`src/rtl/divider_pkg.sv`:
```
// Shared definitions for the non-restoring divider: FSM encoding, default
// operand width and the bit positions of the control strobes.
package divider_pkg;

    localparam int DEF_WIDTH = 8;

    typedef enum logic [2:0] {
        IDLE    = 3'd0,
        LOAD    = 3'd1,
        CHECK   = 3'd2,
        ITER    = 3'd3,
        CORRECT = 3'd4,
        DONE    = 3'd5
    } state_t;

    localparam int S_LOAD      = 0;
    localparam int S_CHECK     = 1;
    localparam int S_SHIFT_SUB = 2;
    localparam int S_SHIFT_ADD = 3;
    localparam int S_CORRECT   = 4;
    localparam int S_OUT       = 5;
    localparam int NUM_STROBES = 6;

endpackage

```
`src/rtl/divider_control_unit.sv`:
```
// Sequencer for the non-restoring divider: walks LOAD/CHECK/ITER/CORRECT/DONE
// and emits one-hot strobes that steer the datapath in the top level.
module divider_control_unit
    import divider_pkg::*;
(
    input  logic clk,
    input  logic rst_b,
    input  logic bgn,
    input  logic a_sign,
    input  logic m_zero,
    input  logic last_iter,
    output logic c_load,
    output logic c_check,
    output logic c_shift_sub,
    output logic c_shift_add,
    output logic c_correct,
    output logic c_out,
    output logic done,
    output logic busy
);

    state_t                 state;
    state_t                 state_nxt;
    logic [NUM_STROBES-1:0] strobe;

    always_ff @(posedge clk or negedge rst_b) begin
        if (!rst_b) state <= IDLE;
        else        state <= state_nxt;
    end

    always_comb begin
        state_nxt = state;
        strobe    = '0;
        case (state)
            IDLE:    if (bgn) state_nxt = LOAD;
            LOAD: begin
                strobe[S_LOAD] = 1'b1;
                state_nxt      = CHECK;
            end
            CHECK: begin
                strobe[S_CHECK] = 1'b1;
                state_nxt       = m_zero ? DONE : ITER;
            end
            ITER: begin
                // the sign of the current partial remainder picks add vs subtract
                if (a_sign) strobe[S_SHIFT_ADD] = 1'b1;
                else        strobe[S_SHIFT_SUB] = 1'b1;
                if (last_iter) state_nxt = CORRECT;
            end
            CORRECT: begin
                strobe[S_CORRECT] = 1'b1;
                state_nxt         = DONE;
            end
            DONE: begin
                strobe[S_OUT] = 1'b1;
                state_nxt     = IDLE;
            end
            default: state_nxt = IDLE;
        endcase
    end

    assign c_load      = strobe[S_LOAD];
    assign c_check     = strobe[S_CHECK];
    assign c_shift_sub = strobe[S_SHIFT_SUB];
    assign c_shift_add = strobe[S_SHIFT_ADD];
    assign c_correct   = strobe[S_CORRECT];
    assign c_out       = strobe[S_OUT];
    assign done        = (state == DONE);
    assign busy        = (state != IDLE);

endmodule

```
`src/rtl/nonrestoring_divider.sv`:
```
// Unsigned sequential divider, one quotient bit per clock (non-restoring).
// Holds the A/Q/M datapath and the registered results; sequencing lives in the control unit.
module nonrestoring_divider
    import divider_pkg::*;
#(
    parameter int WIDTH = DEF_WIDTH
) (
    input  logic             clk,
    input  logic             rst_b,
    input  logic             bgn,
    input  logic [WIDTH-1:0] dividend,
    input  logic [WIDTH-1:0] divisor,
    output logic [WIDTH-1:0] quotient,
    output logic [WIDTH-1:0] remainder,
    output logic             busy,
    output logic             done,
    output logic             div_by_zero
);

    localparam int CNT_W = $clog2(WIDTH + 1);

    logic [WIDTH:0]   a;
    logic [WIDTH-1:0] q;
    logic [WIDTH:0]   m;
    logic [CNT_W-1:0] cnt;

    logic c_load, c_check, c_shift_sub, c_shift_add, c_correct, c_out;
    logic a_sign, m_zero, last_iter;

    logic [WIDTH:0] a_sh;
    logic [WIDTH:0] a_nxt;
    logic [WIDTH:0] a_fix;

    assign a_sign    = a[WIDTH];
    assign m_zero    = (m == '0);
    assign last_iter = (cnt == CNT_W'(WIDTH - 1));

    // arithmetic is WIDTH+1 bits and wraps, so the sign bit falls out naturally
    assign a_sh  = {a[WIDTH-1:0], q[WIDTH-1]};
    assign a_nxt = c_shift_add ? (a_sh + m) : (a_sh - m);
    assign a_fix = a_sign ? (a + m) : a;

    divider_control_unit u_ctrl (
        .clk         (clk),
        .rst_b       (rst_b),
        .bgn         (bgn),
        .a_sign      (a_sign),
        .m_zero      (m_zero),
        .last_iter   (last_iter),
        .c_load      (c_load),
        .c_check     (c_check),
        .c_shift_sub (c_shift_sub),
        .c_shift_add (c_shift_add),
        .c_correct   (c_correct),
        .c_out       (c_out),
        .done        (done),
        .busy        (busy)
    );

    always_ff @(posedge clk or negedge rst_b) begin
        if (!rst_b) begin
            a   <= '0;
            q   <= '0;
            m   <= '0;
            cnt <= '0;
        end else if (c_load) begin
            a   <= '0;
            q   <= dividend;
            m   <= {1'b0, divisor};
            cnt <= '0;
        end else if (c_shift_sub || c_shift_add) begin
            a   <= a_nxt;
            q   <= {q[WIDTH-2:0], ~a_nxt[WIDTH]};
            cnt <= cnt + 1'b1;
        end else if (c_correct) begin
            a <= a_fix;
        end else if (c_out) begin
            cnt <= '0;
        end
    end

    always_ff @(posedge clk or negedge rst_b) begin
        if (!rst_b) begin
            quotient    <= '0;
            remainder   <= '0;
            div_by_zero <= 1'b0;
        end else if (c_load) begin
            div_by_zero <= 1'b0;
        end else if (c_check && m_zero) begin
            div_by_zero <= 1'b1;
            quotient    <= '1;
            remainder   <= q;
        end else if (c_correct) begin
            quotient    <= q;
            remainder   <= a_fix[WIDTH-1:0];
        end
    end

endmodule

```
`config.mk`:
```
export PLATFORM = ihp-sg13g2
export DESIGN_NAME = nonrestoring_divider
export DESIGN_NICKNAME = d
export VERILOG_FILES = /design/src/rtl/divider_pkg.sv /design/src/rtl/divider_control_unit.sv /design/src/rtl/nonrestoring_divider.sv
export SDC_FILE = /design/constraint.sdc
export NUM_CORES = 1
export LEC_CHECK = 0
export BUFFER_PORTS_ARGS = -buffer_cell sg13g2_buf_2
export CAP_MARGIN = 20
export CORE_MARGIN = 20
export CORE_UTILIZATION = 60
export DETAILED_ROUTE_END_ITERATION = 8
export PLACE_DENSITY = 0.82
export SYNTH_ARGS = -nofsm -noshare
export SYNTH_HDL_FRONTEND = slang
export SYNTH_SLANG_ARGS = --single-unit
```
`constraint.sdc`:
```
create_clock -name clk -period 4.25 [get_ports clk]
set_clock_uncertainty 0.05 [all_clocks]
set_input_delay 0.2125 -clock clk [delete_from_list [all_inputs] [get_ports clk]]
set_output_delay 0.2125 -clock clk [all_outputs]
set_load 0.005 [all_outputs]
```
`ihp-sg13g2_excerpts/config.mk`:
```
# Excerpt of ihp-sg13g2/config.mk
# A value set with ?= is a default, which the design's own settings replace.
export DONT_USE_CELLS += \
sg13g2_lgcp_1 \
sg13g2_sighold \
sg13g2_slgcp_1 \
sg13g2_dfrbp_2
export IO_PLACER_V ?= Metal2
export IO_PLACER_H ?= Metal3
export CORE_MARGIN ?= 17.5
export PLACE_DENSITY ?= 0.65
export MIN_ROUTING_LAYER    ?= Metal2
export MAX_ROUTING_LAYER    ?= Metal5
```
`ihp-sg13g2_excerpts/tech.lef`:
```
# Excerpt of ihp-sg13g2/lef/sg13g2_tech.lef
LAYER Metal2
  TYPE ROUTING ;
  DIRECTION VERTICAL ;
  PITCH 0.48 ;
  WIDTH 0.20 ;
END Metal2
LAYER Metal3
  TYPE ROUTING ;
  DIRECTION HORIZONTAL ;
  PITCH 0.42 ;
  WIDTH 0.20 ;
END Metal3
LAYER Metal4
  TYPE ROUTING ;
  DIRECTION VERTICAL ;
  PITCH 0.48 ;
  WIDTH 0.20 ;
END Metal4
LAYER Metal5
  TYPE ROUTING ;
  DIRECTION HORIZONTAL ;
  PITCH 0.42 ;
  WIDTH 0.20 ;
END Metal5
# Excerpt of ihp-sg13g2/lef/sg13g2_stdcell.lef
SITE CoreSite
  CLASS CORE ;
  SIZE 0.48 BY 3.78 ;
END CoreSite
```
`ihp-sg13g2_excerpts/setRC.tcl`:
```
# Excerpt of ihp-sg13g2/setRC.tcl
# kohm/um and pF/um, for estimates until the routed wires are extracted.
set_layer_rc -layer Metal2 -resistance 2.53519E-03 -capacitance 1.69121E-04
set_layer_rc -layer Metal3 -resistance 1.54329E-03 -capacitance 1.82832E-04
set_layer_rc -layer Metal4 -resistance 6.31424E-04 -capacitance 1.66454E-04
set_layer_rc -layer Metal5 -resistance 6.84051E-04 -capacitance 8.57431E-05
set_wire_rc -signal -resistance 2.07259E-03 -capacitance 1.73072E-04
set_wire_rc -clock -resistance 2.48603E-03 -capacitance 1.44812E-04
```
`ihp-sg13g2_excerpts/cells.lib`:
```
/* Excerpt of the cell library that the flow read, with its values unchanged. It holds, for a
   selection of cell families, the type with the most instances after synthesis of the first run.
   Some cells of the worst setup path after layout of the first run are included. Delay tables are
   given for some arcs of that path, cut to the rows and columns near its slews and loads. Where
   several tables fit an arc's edges, the slowest sets its delay; tables that set no delay on this
   path are left out. Everything else is left out. */
/* ihp-sg13g2/lib/sg13g2_stdcell_typ_1p20V_25C.lib */
library (sg13g2_stdcell_typ_1p20V_25C) {
  delay_model : table_lookup;
  capacitive_load_unit (1,pf);
  leakage_power_unit : "1pW";
  time_unit : "1ns";
  voltage_unit : "1V";
  input_threshold_pct_fall : 50;
  input_threshold_pct_rise : 50;
  nom_temperature : 25;
  nom_voltage : 1.2;
  output_threshold_pct_fall : 50;
  output_threshold_pct_rise : 50;
  slew_lower_threshold_pct_fall : 20;
  slew_lower_threshold_pct_rise : 20;
  slew_upper_threshold_pct_fall : 80;
  slew_upper_threshold_pct_rise : 80;
  operating_conditions (sg13g2_stdcell_typ_1p20V_25C) {
    process : 1;
    temperature : 25;
    voltage : 1.2;
  }
  lu_table_template (TIMING_DELAY_7x7ds1) {
    variable_1 : input_net_transition;
    variable_2 : total_output_net_capacitance;
  }
  cell (sg13g2_buf_1) {
    area : 7.2576;
    pin (X) {
      direction : "output";
      function : "A";
      max_capacitance : 0.3;
      timing () {
        related_pin : "A";
        timing_sense : positive_unate;
        timing_type : combinational;
        cell_rise (TIMING_DELAY_7x7ds1) {
          index_1 ("0.0186, 0.0966, 0.174, 0.3294");
          index_2 ("0.0234, 0.039, 0.0648");
          values ( \
            "0.115315, 0.158891, 0.230819", \
            "0.149228, 0.192875, 0.26469", \
            "0.170779, 0.214343, 0.286279", \
            "0.202704, 0.246186, 0.317797" \
          );
        }
      }
    }
    pin (A) {
      direction : "input";
      capacitance : 0.00226339;
    }
  }
  cell (sg13g2_dfrbpq_1) {
    area : 48.9888;
    cell_leakage_power : 510.516;
    pin (Q) {
      direction : "output";
      function : "IQ";
      max_capacitance : 0.3;
      timing () {
        related_pin : "CLK";
        timing_sense : non_unate;
        timing_type : rising_edge;
        cell_rise (TIMING_DELAY_7x7ds1) {
          index_1 ("0.0186, 0.0966, 0.174");
          index_2 ("0.0234, 0.039");
          values ( \
            "0.221556, 0.264872", \
            "0.259702, 0.303134", \
            "0.28525, 0.328671" \
          );
        }
      }
    }
    pin (CLK) {
      direction : "input";
      capacitance : 0.00276968;
    }
    pin (D) {
      direction : "input";
      capacitance : 0.00141962;
    }
    pin (RESET_B) {
      direction : "input";
      capacitance : 0.00508666;
    }
    ff (IQ,IQN) {
      clear : "RESET_B'";
      clocked_on : "CLK";
      next_state : "D";
    }
  }
  cell (sg13g2_nand2_1) {
    area : 7.2576;
    cell_leakage_power : 81.2456;
    pin (Y) {
      direction : "output";
      function : "!(A*B)";
      max_capacitance : 0.3;
    }
    pin (A) {
      direction : "input";
      capacitance : 0.00288593;
    }
    pin (B) {
      direction : "input";
      capacitance : 0.00297812;
    }
  }
  cell (sg13g2_nand2_2) {
    area : 10.8864;
    pin (Y) {
      direction : "output";
      function : "!(A*B)";
      max_capacitance : 0.6;
      timing () {
        related_pin : "B";
        timing_sense : negative_unate;
        timing_type : combinational;
        cell_fall (TIMING_DELAY_7x7ds1) {
          index_1 ("0.0966, 0.174");
          index_2 ("0.001, 0.0468");
          values ( \
            "0.0573555, 0.170153", \
            "0.0707263, 0.201703" \
          );
        }
      }
    }
    pin (A) {
      direction : "input";
      capacitance : 0.00559162;
    }
    pin (B) {
      direction : "input";
      capacitance : 0.00571313;
    }
  }
  cell (sg13g2_nor4_2) {
    area : 21.7728;
    pin (Y) {
      direction : "output";
      function : "!(A+B+C+D)";
      max_capacitance : 0.6;
      timing () {
        related_pin : "A";
        timing_sense : negative_unate;
        timing_type : combinational;
        cell_rise (TIMING_DELAY_7x7ds1) {
          index_1 ("0.0186, 0.0966, 0.174");
          index_2 ("0.001, 0.0468");
          values ( \
            "0.111204, 0.386114", \
            "0.13666, 0.41212", \
            "0.153314, 0.431654" \
          );
        }
      }
    }
    pin (A) {
      direction : "input";
      capacitance : 0.00575888;
    }
    pin (B) {
      direction : "input";
      capacitance : 0.00571716;
    }
    pin (C) {
      direction : "input";
      capacitance : 0.00567206;
    }
    pin (D) {
      direction : "input";
      capacitance : 0.00553397;
    }
  }
  cell (sg13g2_o21ai_1) {
    area : 9.072;
    cell_leakage_power : 126.64;
    pin (Y) {
      direction : "output";
      function : "!((A1+A2)*B1)";
      max_capacitance : 0.3;
      timing () {
        related_pin : "A2";
        timing_sense : negative_unate;
        timing_type : combinational;
        cell_fall (TIMING_DELAY_7x7ds1) {
          index_1 ("0.0186, 0.0966, 0.174, 0.3294");
          index_2 ("0.001, 0.0234");
          values ( \
            "0.0393224, 0.133673", \
            "0.0625656, 0.168741", \
            "0.0752713, 0.197652", \
            "0.0903018, 0.244209" \
          );
        }
      }
    }
    pin (A1) {
      direction : "input";
      capacitance : 0.00337155;
    }
    pin (A2) {
      direction : "input";
      capacitance : 0.0033406;
    }
    pin (B1) {
      direction : "input";
      capacitance : 0.00320963;
    }
  }
  cell (sg13g2_xor2_1) {
    area : 14.5152;
    pin (X) {
      direction : "output";
      function : "(A^B)";
      max_capacitance : 0.3;
      timing () {
        related_pin : "A";
        timing_sense : positive_unate;
        timing_type : combinational;
        when : "!B";
        cell_rise (TIMING_DELAY_7x7ds1) {
          index_1 ("0.0966, 0.174, 0.3294");
          index_2 ("0.001, 0.0234");
          values ( \
            "0.108702, 0.241829", \
            "0.133612, 0.266107", \
            "0.170334, 0.302101" \
          );
        }
      }
    }
    pin (A) {
      direction : "input";
      capacitance : 0.00574527;
    }
    pin (B) {
      direction : "input";
      capacitance : 0.00513561;
    }
  }
}
```
# The excerpt's cells in the synthesized netlist of the first run

Instances and area:

| cell             | number | area (sq um) |
|---|---|---|
| o21ai_1          | 63     | 571.5 |
| dfrbpq_1         | 49     | 2400.5 |
| nand2_1          | 41     | 297.6 |
| buf_1            | 27     | 196.0 |
| xor2_1           | 13     | 188.7 |
| nor4_2           | 2      | 43.5 |
| nand2_2          | 1      | 10.9 |
| other types (28) | 258    | 2759.1 |
| all cells        | 454    | 6467.7 |

# Slew, load and delay along the final worst setup path of the first run

Loads are pin plus wire capacitance. Wire resistance can move a delay away from a plain table lookup.

Kind: register to register
Launch clock arrival: 0.2342 ns

Arc by arc:

| cell     | pins     | edge in and out | wire delay to the input (ns) | slew at the input (ns) | load capacitance (pF) | cell delay (ns) |
|---|---|---|---|---|---|---|
| dfrbpq_1 | CLK -> Q | rise -> rise    | 0.0000                       | 0.0560                 | 0.0270                | 0.2497 |
| buf_1    | A -> X   | rise -> rise    | 0.0001                       | 0.1152                 | 0.0340                | 0.1837 |
| and2_1   | B -> X   | rise -> rise    | 0.0001                       | 0.1443                 | 0.0284                | 0.1988 |
| nand2_2  | B -> Y   | rise -> fall    | 0.0005                       | 0.1238                 | 0.0420                | 0.1683 |
| a221oi_1 | A1 -> Y  | fall -> rise    | 0.0007                       | 0.1601                 | 0.0062                | 0.1985 |
| and3_2   | B -> X   | rise -> rise    | 0.0001                       | 0.1456                 | 0.0108                | 0.1894 |
| a21oi_2  | A1 -> Y  | rise -> fall    | 0.0001                       | 0.0492                 | 0.0213                | 0.0923 |
| o21ai_1  | A1 -> Y  | fall -> rise    | 0.0004                       | 0.0809                 | 0.0090                | 0.1463 |
| a22oi_1  | A2 -> Y  | rise -> fall    | 0.0000                       | 0.1325                 | 0.0085                | 0.1240 |
| nor4_2   | A -> Y   | fall -> rise    | 0.0001                       | 0.0840                 | 0.0176                | 0.2325 |
| xor2_1   | A -> X   | rise -> rise    | 0.0002                       | 0.2026                 | 0.0078                | 0.1804 |
| o21ai_1  | A2 -> Y  | rise -> fall    | 0.0001                       | 0.1032                 | 0.0017                | 0.0672 |

Arrival time: 2.2678 ns
Required time: 4.3218 ns
Setup slack: 2.0540 ns

==> flow_summary_export.csv, run 1 <==
group,metric,value,unit
routing,routed_via_density,6.74,
clock_tree,clk_pin_slew,0.06,ns
clock_tree,cts_root_buf,"buf_4",
logic_synthesis,yosysWarnings,1,
timing,hold_viol,0,
global_route,antenna_found_initial,0,
die,initial_utilization,0.638,
placement,portBuffers,37,
placement,place_congestion,0.471,
pwr,irDropWorstVdd,6440,uV
routing,routed-via-count,3417,
final_layout,final_common_cell,"o21ai_1",
placement,dpl_cell_area,0.00670,sq mm
timing,setup_violations,0,
final_layout,final_cell_mix,"63 x o21ai_1, 49 x dfrbpq_1, 43 x buf_1",
clock_tree,cts_resized,0,
placement,dpl.hpwl,10200,um
timing,worst_slew_pin_slew,0.495,ns
pwr,clock_power_share,0.076,
critical_path,cp.required,4.32,ns
global_route,grt-ovfl-total,0,
pwr,seq_power_share,0.404,
hold_path,hold_end,"m[4]$_DFFE_PN0P_",
final_layout,final_area,0.00687,sq mm
clock_tree,htreeDepth,3,
pwr,switchingPower,1020,uW
critical_path,critPathKind,"register to register",
logic_synthesis,synth_seq_cells,49,
pwr,sw_frac_of_total,0.391,
global_route,grt_max_degree,9,
hold_path,hold_depth,3,
timing,setup_tns,0,ns
routing,drt_wl_total,13200,um
logic_synthesis,synth.distinct_cells,35,
critical_path,cp_slowest_stage_delay,0.25,ns
global_route,grt_pass1_wl,20900,um
critical_path,r2r_end,"a[8]$_DFFE_PN0P_",
timing,drv_fanout,0,
routing,detail_route.wl_per_cell,26.1,um
die,dieArea,0.0207,sq mm
critical_path,worstPathArrival,2.27,ns
logic_synthesis,seq_area_frac_synth,0.371,
critical_path,startpoint,"a[8]$_DFFE_PN0P_",
final_layout,layout.nets,521,
critical_path,reg2reg_from,"a[8]$_DFFE_PN0P_",
routing,firstDrtPassIters,5,
clock_tree,cts_setup_buffers,0,
pwr,p_int,1600,uW
clock_tree,hold_buffers,0,
outcome,status,"complete, no violations",
pwr,power_density,382,mW/mm^2
final_layout,n_antenna_cell,0,
critical_path,crit_slowest_cell,"dfrbpq_1",
die,tap_cells,0,
die,row_count,26,
timing,fin_crit,2.20,ns
final_layout,n_fill_cell,535,
run,cap_violations,0,
critical_path,r2r_slack,2.05,ns
routing,final_antenna_net_count,0,
clock_tree,clock_sinks,49,
die,dieWidth,144,um
routing,drc,0,
critical_path,reg2reg_depth,11,
hold_path,worstHoldStart,"divisor[4]",
global_route,gr-usage-all-layers,0.0890,
final_layout,fin_util,0.678,
critical_path,crit_path_frequent_cell,"o21ai_1",
logic_synthesis,synthCells,454,
clock_tree,cts_tree,"built",
final_layout,drive_above_1_share,0.105,
timing,finalCritPeriodShare,0.517,
timing,slew_headroom,0.803,
critical_path,worst_setup_path_end_kind,"register",
final_layout,ff_latch_area,0.00240,sq mm
timing,fmax,455,MHz
clock_tree,clockBufferDepth,2,
hold_path,hp-class,"input pin to register",
final_layout,syn_to_final_growth,6.26,%
logic_synthesis,synth_area_per_cell,14.2,sq um
clock_tree,clock_latency,0.24,ns
critical_path,start_kind,"register",
global_route,grt_pass1_vias,3288,
die,die_h,144,um
clock_tree,cts_made_buffers,9,
critical_path,path_cells,"buf_1, and2_1, nand2_2, a221oi_1, and3_2, a21oi_2, o21ai_1, a22oi_1, nor4_2, xor2_1, o21ai_1",
pwr,comb_power_share,0.521,
routing,drtIter0Drc,375,
logic_synthesis,synth_area,0.00647,sq mm
timing,rsz0062_at_grt,"no",
final_layout,multi_input_area,0.00351,sq mm
timing,maxSlewViolCount,0,
logic_synthesis,synth_nets,473,
pwr,leakage,0.234,uW
die,core-area,0.0101,sq mm
logic_synthesis,synth_flop_cell,"dfrbpq_1",
die,ioPinCount,38,
critical_path,cp_max_fo,7,
[cells in the mapped netlist, types with 2 or more instances]
cell	count	area, sq um
inv_1	26	142
nor2_1	35	254
xnor2_1	30	435
dfrbpq_1	49	2400
a21oi_1	17	154
nand2b_1	10	90.7
or2_1	8	72.6
mux2_1	15	272
buf_8	2	47.2
nor4_2	2	43.5
buf_2	12	109
buf_1	27	196
nor3_1	13	118
nand3b_1	5	63.5
or3_1	3	38.1
a22oi_1	16	174
nor2b_1	4	36.3
a221oi_1	14	203
nand3_1	16	145
o21ai_1	63	572
a21o_1	6	76.2
and2_1	9	81.6
nor4_1	3	32.7
nand4_1	3	32.7
nand2_1	41	298
and3_1	4	50.8
xor2_1	13	189
[registers in the layout, indices dropped and copies added (netlist names)]
name,count
u_ctrl.state,3
cnt,4
remainder,8
m,8
a,9
quotient,8
div_by_zero,1
q,8
[final cells by class]
| type | instances | area share |
|---|---|---|
| clock buffer | 9 | 0.0190 |
| clock inverter | 7 | 0.00554 |
| inverter | 26 | 0.0206 |
| multi-input combinational | 336 | 0.511 |
| sequential | 49 | 0.349 |
| timing repair buffer | 80 | 0.0942 |
[cells by family after synthesis]
logic type                count (synthesis)  share of synthesized area
and+or+nand+nor                         161                      0.220
AOI/OAI and AO/OA                       117                      0.184
buffers and inverters                    69                     0.0856
DFF                                      49                      0.371
xor gates and xnor gates                 43                     0.0965
muxes                                    15                     0.0421
[worst max-delay path by stage]
| stage | slack [ns] | endpoint |
|---|---|---|
| after floorplan | 2.52 | q[0]$_DFFE_PN0P_ |
| after global routing | 1.92 | a[7]$_DFFE_PN0P_ |
| after CTS | 2.11 | a[7]$_DFFE_PN0P_ |
| after global placement | 2.18 | a[7]$_DFFE_PN0P_ |
| final | 2.05 | a[8]$_DFFE_PN0P_ |
| after detailed placement | 2.13 | a[7]$_DFFE_PN0P_ |
[worst max-delay path, delay by kind of cell, from the launching register on]
family                 cells  cell delay, ns
AND/OR/NAND/NOR            4            0.79
buffers and inverters      1            0.18
AO/OA/AOI/OAI              5            0.63
XOR/XNOR                   1            0.18
flip-flops                 1            0.25
[power by group through the flow]
stage | clock network, uW | logic (uW) | registers (uW)
after floorplan | 0 | 1140 | 978
after global placement | 0 | 1300 | 1060
after detailed placement | 0 | 1340 | 1060
after CTS | 202 | 1350 | 1060
after global routing | 221 | 1500 | 1080
final | 198 | 1370 | 1060
[per-layer routing]
metal	vias to the layer above	routed length, um	global-route usage
Metal1	1689	-	-
Metal2	1580	6680	0.225
Metal3	146	5830	0.140
Metal4	2	690	0.00137
Metal5	-	1	0
[stage by stage]
stage | worst slack, ns | hold slack [ns] | instances | total power [uW]
2_1_floorplan | 2.52 | 0.222 | 454 | 2110
3_3_place_gp | 2.18 | 0.233 | 491 | 2360
3_5_place_dp | 2.13 | 0.245 | 491 | 2400
4_1_cts | 2.11 | 0.0714 | 507 | 2610
5_1_grt | 1.92 | 0.0621 | 507 | 2790
6_report | 2.05 | 0.0817 | 507 | 2620
Power figures use the tool's default switching activity.
==> run 2, diff against run 1 <==
--- a/config.mk
+++ b/config.mk
@@ -5,10 +5,11 @@
 export SDC_FILE = /design/constraint.sdc
 export NUM_CORES = 1
 export LEC_CHECK = 0
+export ABC_AREA = 1
 export BUFFER_PORTS_ARGS = -buffer_cell sg13g2_buf_2
 export CAP_MARGIN = 20
 export CORE_MARGIN = 20
-export CORE_UTILIZATION = 60
+export CORE_UTILIZATION = 58
 export DETAILED_ROUTE_END_ITERATION = 8
 export PLACE_DENSITY = 0.82
 export SYNTH_ARGS = -nofsm -noshare
==> constraint.sdc (replaced) <==
create_clock -name clk -period 2.05 [get_ports clk]
set_clock_uncertainty 0.05 [all_clocks]
set_input_delay 0.1025 -clock clk [delete_from_list [all_inputs] [get_ports clk]]
set_output_delay 0.1025 -clock clk [all_outputs]
set_load 0.005 [all_outputs]
==> run 2 against run 1 <==
  * Global-route usage down 1.3 points
  * Setup slack worse by 1.9 ns
  * Maximum frequency grew 13%
  * Hold slack got worse by 0.062 ns
  * Synthesized area is 21% lower
  * Utilization grew 3.3 points
  * Count of clock-buffer cells in the layout is the same
  * Via count fell by 23%
  * Synthesized cell count fell by 21%
  * Register-to-register slack got worse by 1.9 ns
  * Largest cell class is now flip-flops and latches
  * Highest routed layer unchanged
==> flow_summary_export.csv, run 2 <==
group,metric,value,unit
final_layout,largest_reg_flops,9,
clock_tree,clk_pin_slew,0.05,ns
die,dieArea,0.0179,sq mm
timing,drv_fanout,0,
final_layout,fin_util,0.711,
clock_tree,cts_made_buffers,9,
placement,dpl.hpwl,7170,um
routing,routed_via_density,5.91,
die,initial_utilization,0.603,
critical_path,crit_slowest_cell,"dfrbpq_2",
routing,drt_wl_total,9750,um
global_route,antenna_found_initial,0,
final_layout,layout.nets,461,
logic_synthesis,synth_flop_cell,"dfrbpq_1",
timing,setup_tns,0,ns
critical_path,crit_family,"simple AND/OR/NAND/NOR gates",
routing,detail_route.wl_per_cell,21.8,um
final_layout,drive_above_1_share,0.145,
routing,firstDrtPassIters,4,
logic_synthesis,yosysWarnings,1,
critical_path,cp_slowest_stage_delay,0.20,ns
logic_synthesis,synth_area_leaders,"dfrbpq_1 47%, nand2_1 8.8%, o21ai_1 6.2%",
clock_tree,cts_tree,"built",
critical_path,start_kind,"register",
final_layout,syn_to_final_growth,18.0,%
critical_path,r2r_slack,0.11,ns
timing,hold_viol,0,
logic_synthesis,synth_area_per_cell,14.3,sq um
critical_path,cp.required,2.11,ns
global_route,gr-usage-all-layers,0.0760,
timing,maxSlewViolCount,0,
outcome,status,"complete, no violations",
die,tap_cells,0,
critical_path,path_depth,20,
routing,drc,0,
routing,drtIter0Drc,170,
timing,worst_slew_pin_slew,0.301,ns
clock_tree,clock_sinks,49,
logic_synthesis,synth_nets,376,
logic_synthesis,synth_seq_cells,49,
logic_synthesis,yosys.area.top_type,"dfrbpq_1",
clock_tree,clockBufferDepth,2,
final_layout,final_common_cell,"nand2_1",
routing,final_antenna_net_count,0,
critical_path,reg2reg_depth,20,
critical_path,path_cells,"inv_4, nor2_2, nand3_1, buf_2, nand2_2, xnor2_1, xnor2_1, o21ai_1, nand2_1, nand2_2, nand2_2, nand2_2, nand2_2, nand2_2, nand2_2, nand2_2, buf_1, a21oi_1, o21ai_1, a21oi_1",
clock_tree,htreeDepth,3,
timing,fmax,516,MHz
final_layout,n_fill_cell,412,
critical_path,crit_path_frequent_cell,"nand2_2",
final_layout,largest_register,"a",
critical_path,worst_setup_path_end_kind,"register",
critical_path,reg2reg_from,"u_ctrl.state[0]$_DFFE_PN0P_",
global_route,grt_pass1_vias,2556,
timing,finalCritPeriodShare,0.945,
critical_path,crit_path_end,"a[7]$_DFFE_PN0P_",
timing,setup_violations,0,
critical_path,r2r_end,"a[7]$_DFFE_PN0P_",
logic_synthesis,synth_most_common_cell,"nand2_1",
die,die_h,134,um
routing,routed-via-count,2643,
clock_tree,clock_latency,0.24,ns
die,core-area,0.00845,sq mm
logic_synthesis,synth_area,0.00509,sq mm
run,cap_violations,0,
logic_synthesis,synth.top_cells.by_count,"62 x nand2_1, 52 x inv_1, 49 x dfrbpq_1",
logic_synthesis,yosys.area.top_type_share,0.472,
final_layout,final_cell_mix,"61 x nand2_1, 59 x inv_1, 47 x dfrbpq_1",
placement,place_congestion,0.494,
placement,portBuffers,37,
global_route,grt_pass1_wl,15300,um
die,ioPinCount,38,
global_route,grt-ovfl-total,0,
critical_path,critPathKind,"register to register",
logic_synthesis,synthCells,357,
timing,slew_headroom,0.880,
critical_path,worstPathArrival,2.00,ns
global_route,grt_max_degree,9,
logic_synthesis,synth.distinct_cells,22,
die,dieWidth,134,um
hold_path,hp-class,"input pin to register",
die,row_count,24,
logic_synthesis,seq_area_frac_synth,0.472,
timing,fin_crit,1.94,ns
critical_path,cp_max_fo,5,
clock_tree,cts_root_buf,"buf_4",
critical_path,startpoint,"u_ctrl.state[0]$_DFFE_PN0P_",
final_layout,n_antenna_cell,0,
critical_path,cp.buffers_inverters,3,
timing,rsz0062_at_grt,"yes",
## run 2: logic make-up (layout without fill, tap and decap cells)
family | Yosys count | after routing | synth area share
flip-flops | 49 | 49 | 0.472
AO/OA/AOI/OAI | 91 | 91 | 0.175
multiplexers | 2 | 2 | 0.00713
buffers and inverters | 64 | 154 | 0.0749
AND/OR/NAND/NOR | 125 | 125 | 0.197
XOR/XNOR | 26 | 26 | 0.0741
## run 2: worst min-delay path by stage
stage | start | end | slack [ns] | depth (start not counted)
finish | dividend[5] | q[5]$_DFFE_PN0P_ | 0.02 | 3
global route | dividend[5] | q[5]$_DFFE_PN0P_ | 0.005 | 3
CTS | dividend[7] | q[7]$_DFFE_PN0P_ | 0.0009 | 3
detailed placement | divisor[3] | m[3]$_DFFE_PN0P_ | 0.22 | 3
global placement | divisor[2] | m[2]$_DFFE_PN0P_ | 0.22 | 3
floorplan | rst_b | a[0]$_DFFE_PN0P_ | 0.15 | 0
## run 2: stage by stage
step / instances / hold WS (ns) / instance area [sq um] / worst slack [ns]
2_1_floorplan: 357 / 0.150 / 5090 / 0.351
3_3_place_gp: 405 / 0.219 / 5500 / 0.216
3_5_place_dp: 405 / 0.222 / 5500 / 0.0783
4_1_cts: 433 / 0.000937 / 5860 / 0.0324
5_1_grt: 447 / 0.00492 / 6010 / -0.0524
6_report: 447 / 0.0201 / 6010 / 0.113
## run 2: routing by layer
| metal | wire length, um | vias up | track usage |
|---|---|---|---|
| Metal1 | - | 1378 | - |
| Metal4 | 621 | 5 | 0.00215 |
| Metal5 | 66 | - | 0 |
| Metal2 | 4810 | 1168 | 0.195 |
| Metal3 | 4260 | 92 | 0.117 |
## run 2: worst min-delay path, stage by stage
cell	delay (ns)
buf_2	0.05
nand2_1	0.05
nand3_1	0.04
## run 2: final cells by class
class                      count  area, sq um  area share
sequential                    49         2400       0.400
inverter                      53          294      0.0489
clock buffer                   9          131      0.0218
clock inverter                 7         38.1     0.00634
timing repair buffer          85          815       0.136
multi-input combinational    244         2320       0.387
## run 2: what timing repair did
item | CTS | global route
setup buffers | 0 | 12
endpoints found under the hold margin | 12 | 2
hold buffers | 12 | 2
setup endpoints to repair | 0 | 4
resized for setup | 0 | 7
Power of run 2 is not shown: default switching activity piles up to over one toggle a cycle in this logic, so the estimate is an artifact.
==> run 3, diff against run 2 <==
--- a/config.mk
+++ b/config.mk
@@ -6,12 +6,12 @@
 export NUM_CORES = 1
 export LEC_CHECK = 0
 export ABC_AREA = 1
-export BUFFER_PORTS_ARGS = -buffer_cell sg13g2_buf_2
+export BUFFER_PORTS_ARGS = -buffer_cell sg13g2_buf_1
 export CAP_MARGIN = 20
 export CORE_MARGIN = 20
 export CORE_UTILIZATION = 58
 export DETAILED_ROUTE_END_ITERATION = 8
-export PLACE_DENSITY = 0.82
+export PLACE_DENSITY = 0.92
 export SYNTH_ARGS = -nofsm -noshare
 export SYNTH_HDL_FRONTEND = slang
 export SYNTH_SLANG_ARGS = --single-unit
==> run 3 against run 2 <==
  * Register-to-register slack lost 0.02 ns
  * Global-route usage rose by 0.10 points
  * Setup slack worse by 0.016 ns
  * Utilization fell by 2.3 points
  * Die area did not move
  * Count of clock-buffer cells in the layout did not move
  * Design area down 3.3%
  * Critical path type unchanged
==> flow_summary_export.csv, run 3 (synthesized netlist as in run 2, its figures left out) <==
group,metric,value,unit
final_layout,final_cell_mix,"62 x nand2_1, 60 x buf_1, 59 x inv_1",
die,dieWidth,134,um
global_route,gr-usage-metal4,0.00510,
global_route,grt-ovfl-total,0,
clock_tree,cts_root_buf,"buf_4",
routing,final_antenna_net_count,0,
clock_tree,clockBufferDepth,2,
timing,fin_crit,1.95,ns
critical_path,worst_setup_path_end_kind,"register",
critical_path,start_kind,"register",
outcome,status,"complete, no violations",
critical_path,crit_family,"simple AND/OR/NAND/NOR gates",
placement,place_congestion,0.516,
final_layout,fin_cells,434,
final_layout,fin_util,0.688,
final_layout,n_antenna_cell,0,
final_layout,largest_register,"a",
final_layout,layout.nets,448,
critical_path,reg2reg_depth,21,
critical_path,reg2reg_from,"u_ctrl.state[0]$_DFFE_PN0P_",
final_layout,final_common_cell,"nand2_1",
clock_tree,clock_sinks,49,
critical_path,r2r_end,"a[8]$_DFFE_PN0P_",
global_route,grt_use_metal3,0.116,
hold_path,hold_end,"q[6]$_DFFE_PN0P_",
timing,drv_fanout,0,
routing,drtIter0Drc,204,
placement,portBuffers,37,
global_route,gr-usage-all-layers,0.0770,
timing,maxSlewViolCount,0,
critical_path,cp.buffers_inverters,2,
die,ioPinCount,38,
routing,drt_wl_total,9650,um
hold_path,hp-class,"input pin to register",
placement,dp.cells,406,
routing,routed-via-count,2580,
die,die_h,134,um
hold_path,hold_depth,3,
global_route,use_metal2,0.199,
die,initial_utilization,0.603,
critical_path,r2r_slack,0.1,ns
critical_path,cp_slowest_stage_delay,0.21,ns
global_route,antenna_found_initial,0,
placement,dpl.hpwl,7500,um
clock_tree,htreeDepth,3,
timing,hold_viol,0,
clock_tree,cts_made_buffers,9,
die,row_count,24,
final_layout,drive_above_1_share,0.0599,
critical_path,path_cells,"inv_4, nor2_2, nand3_1, buf_4, nand2_1, nand2_1, nand3_1, a21oi_2, o21ai_1, nand2_1, nand2_2, nand2_2, nand2_2, nand2_2, nand2_2, nand2_2, nand2_2, nand2_2, nand3_1, nand3_1, a21oi_1",
global_route,grt_max_degree,9,
timing,finalCritPeriodShare,0.953,
global_route,grt_pass1_wl,15400,um
timing,setup_violations,0,
critical_path,crit_path_frequent_cell,"nand2_2",
global_route,grt_pass1_vias,2520,
run,cap_violations,0,
critical_path,path_depth,21,
final_layout,syn_to_final_growth,14.1,%
hold_path,worstHoldStart,"dividend[6]",
routing,firstDrtPassIters,4,
critical_path,worstPathArrival,2.02,ns
timing,worst_slew_pin_slew,0.355,ns
global_route,busiest_layer,"Metal2",
routing,drc,0,
clock_tree,clock_latency,0.24,ns
routing,detail_route.wl_per_cell,22.2,um
die,core-area,0.00845,sq mm
routing,routed_via_density,5.94,
final_layout,largest_reg_flops,9,
timing,fmax,512,MHz
die,tap_cells,0,
critical_path,cp_max_fo,5,
timing,slew_headroom,0.859,
critical_path,crit_slowest_cell,"dfrbpq_2",
critical_path,critPathKind,"register to register",
clock_tree,cts_tree,"built",
die,dieArea,0.0179,sq mm
clock_tree,clk_pin_slew,0.05,ns
critical_path,cp.required,2.12,ns
-- run 3: cell types whose count changed in the layout (fill, tap and decap cells not counted), sizes merged --
cell,previous run,this run
dlygate4sd3,14,10
buf,80,71
-- run 3: timing repair --
item | in CTS | in global routing
hold buffers | 10 | 0
resized for setup | 0 | 4
endpoints found under the hold margin | 10 | 0
setup buffers | 0 | 2
setup endpoints to repair | 0 | 9
-- run 3: worst max path at each step --
stage	slack, ns	from	to
detailed placement	0.10	u_ctrl.state[0]$_DFFE_PN0P_	a[8]$_DFFE_PN0P_
finish	0.1	u_ctrl.state[0]$_DFFE_PN0P_	a[8]$_DFFE_PN0P_
floorplan	0.35	u_ctrl.state[0]$_DFFE_PN0P_	q[0]$_DFFE_PN0P_
global placement	0.24	u_ctrl.state[0]$_DFFE_PN0P_	q[0]$_DFFE_PN0P_
CTS	0.07	u_ctrl.state[0]$_DFFE_PN0P_	a[8]$_DFFE_PN0P_
global route	-0.05	u_ctrl.state[0]$_DFFE_PN0P_	a[8]$_DFFE_PN0P_
-- run 3: tightest hold or removal path, stage by stage --
cell     delay [ns]
buf_1          0.05
nand2_1        0.04
nand3_1        0.06
-- run 3: layer usage --
layer	vias up	wire (um)
Metal5	-	0
Metal4	0	584
Metal3	103	4120
Metal2	1128	4950
Metal1	1349	-
-- run 3: through the flow --
stage / cell area, sq um / setup slack (ns) / setup TNS, ns / hold slack [ns]
after CTS: 5770 / 0.0734 / 0 / 0.00336
after detailed placement: 5440 / 0.101 / 0 / 0.217
final: 5810 / 0.0963 / 0 / 0.0120
after global placement: 5440 / 0.235 / 0 / 0.213
after floorplan: 5090 / 0.351 / 0 / 0.150
after global routing: 5810 / -0.0497 / -0.0497 / 0.00442
-- run 3: layout make-up --
class	instances	area [sq um]
Multi-Input combinational cell	244	2320
Inverter	53	294
Clock buffer	9	131
Timing Repair Buffer	72	622
Fill cell	402	2640
Sequential cell	49	2400
Clock inverter	7	38.1
Power of run 3 is left out for the same reason.
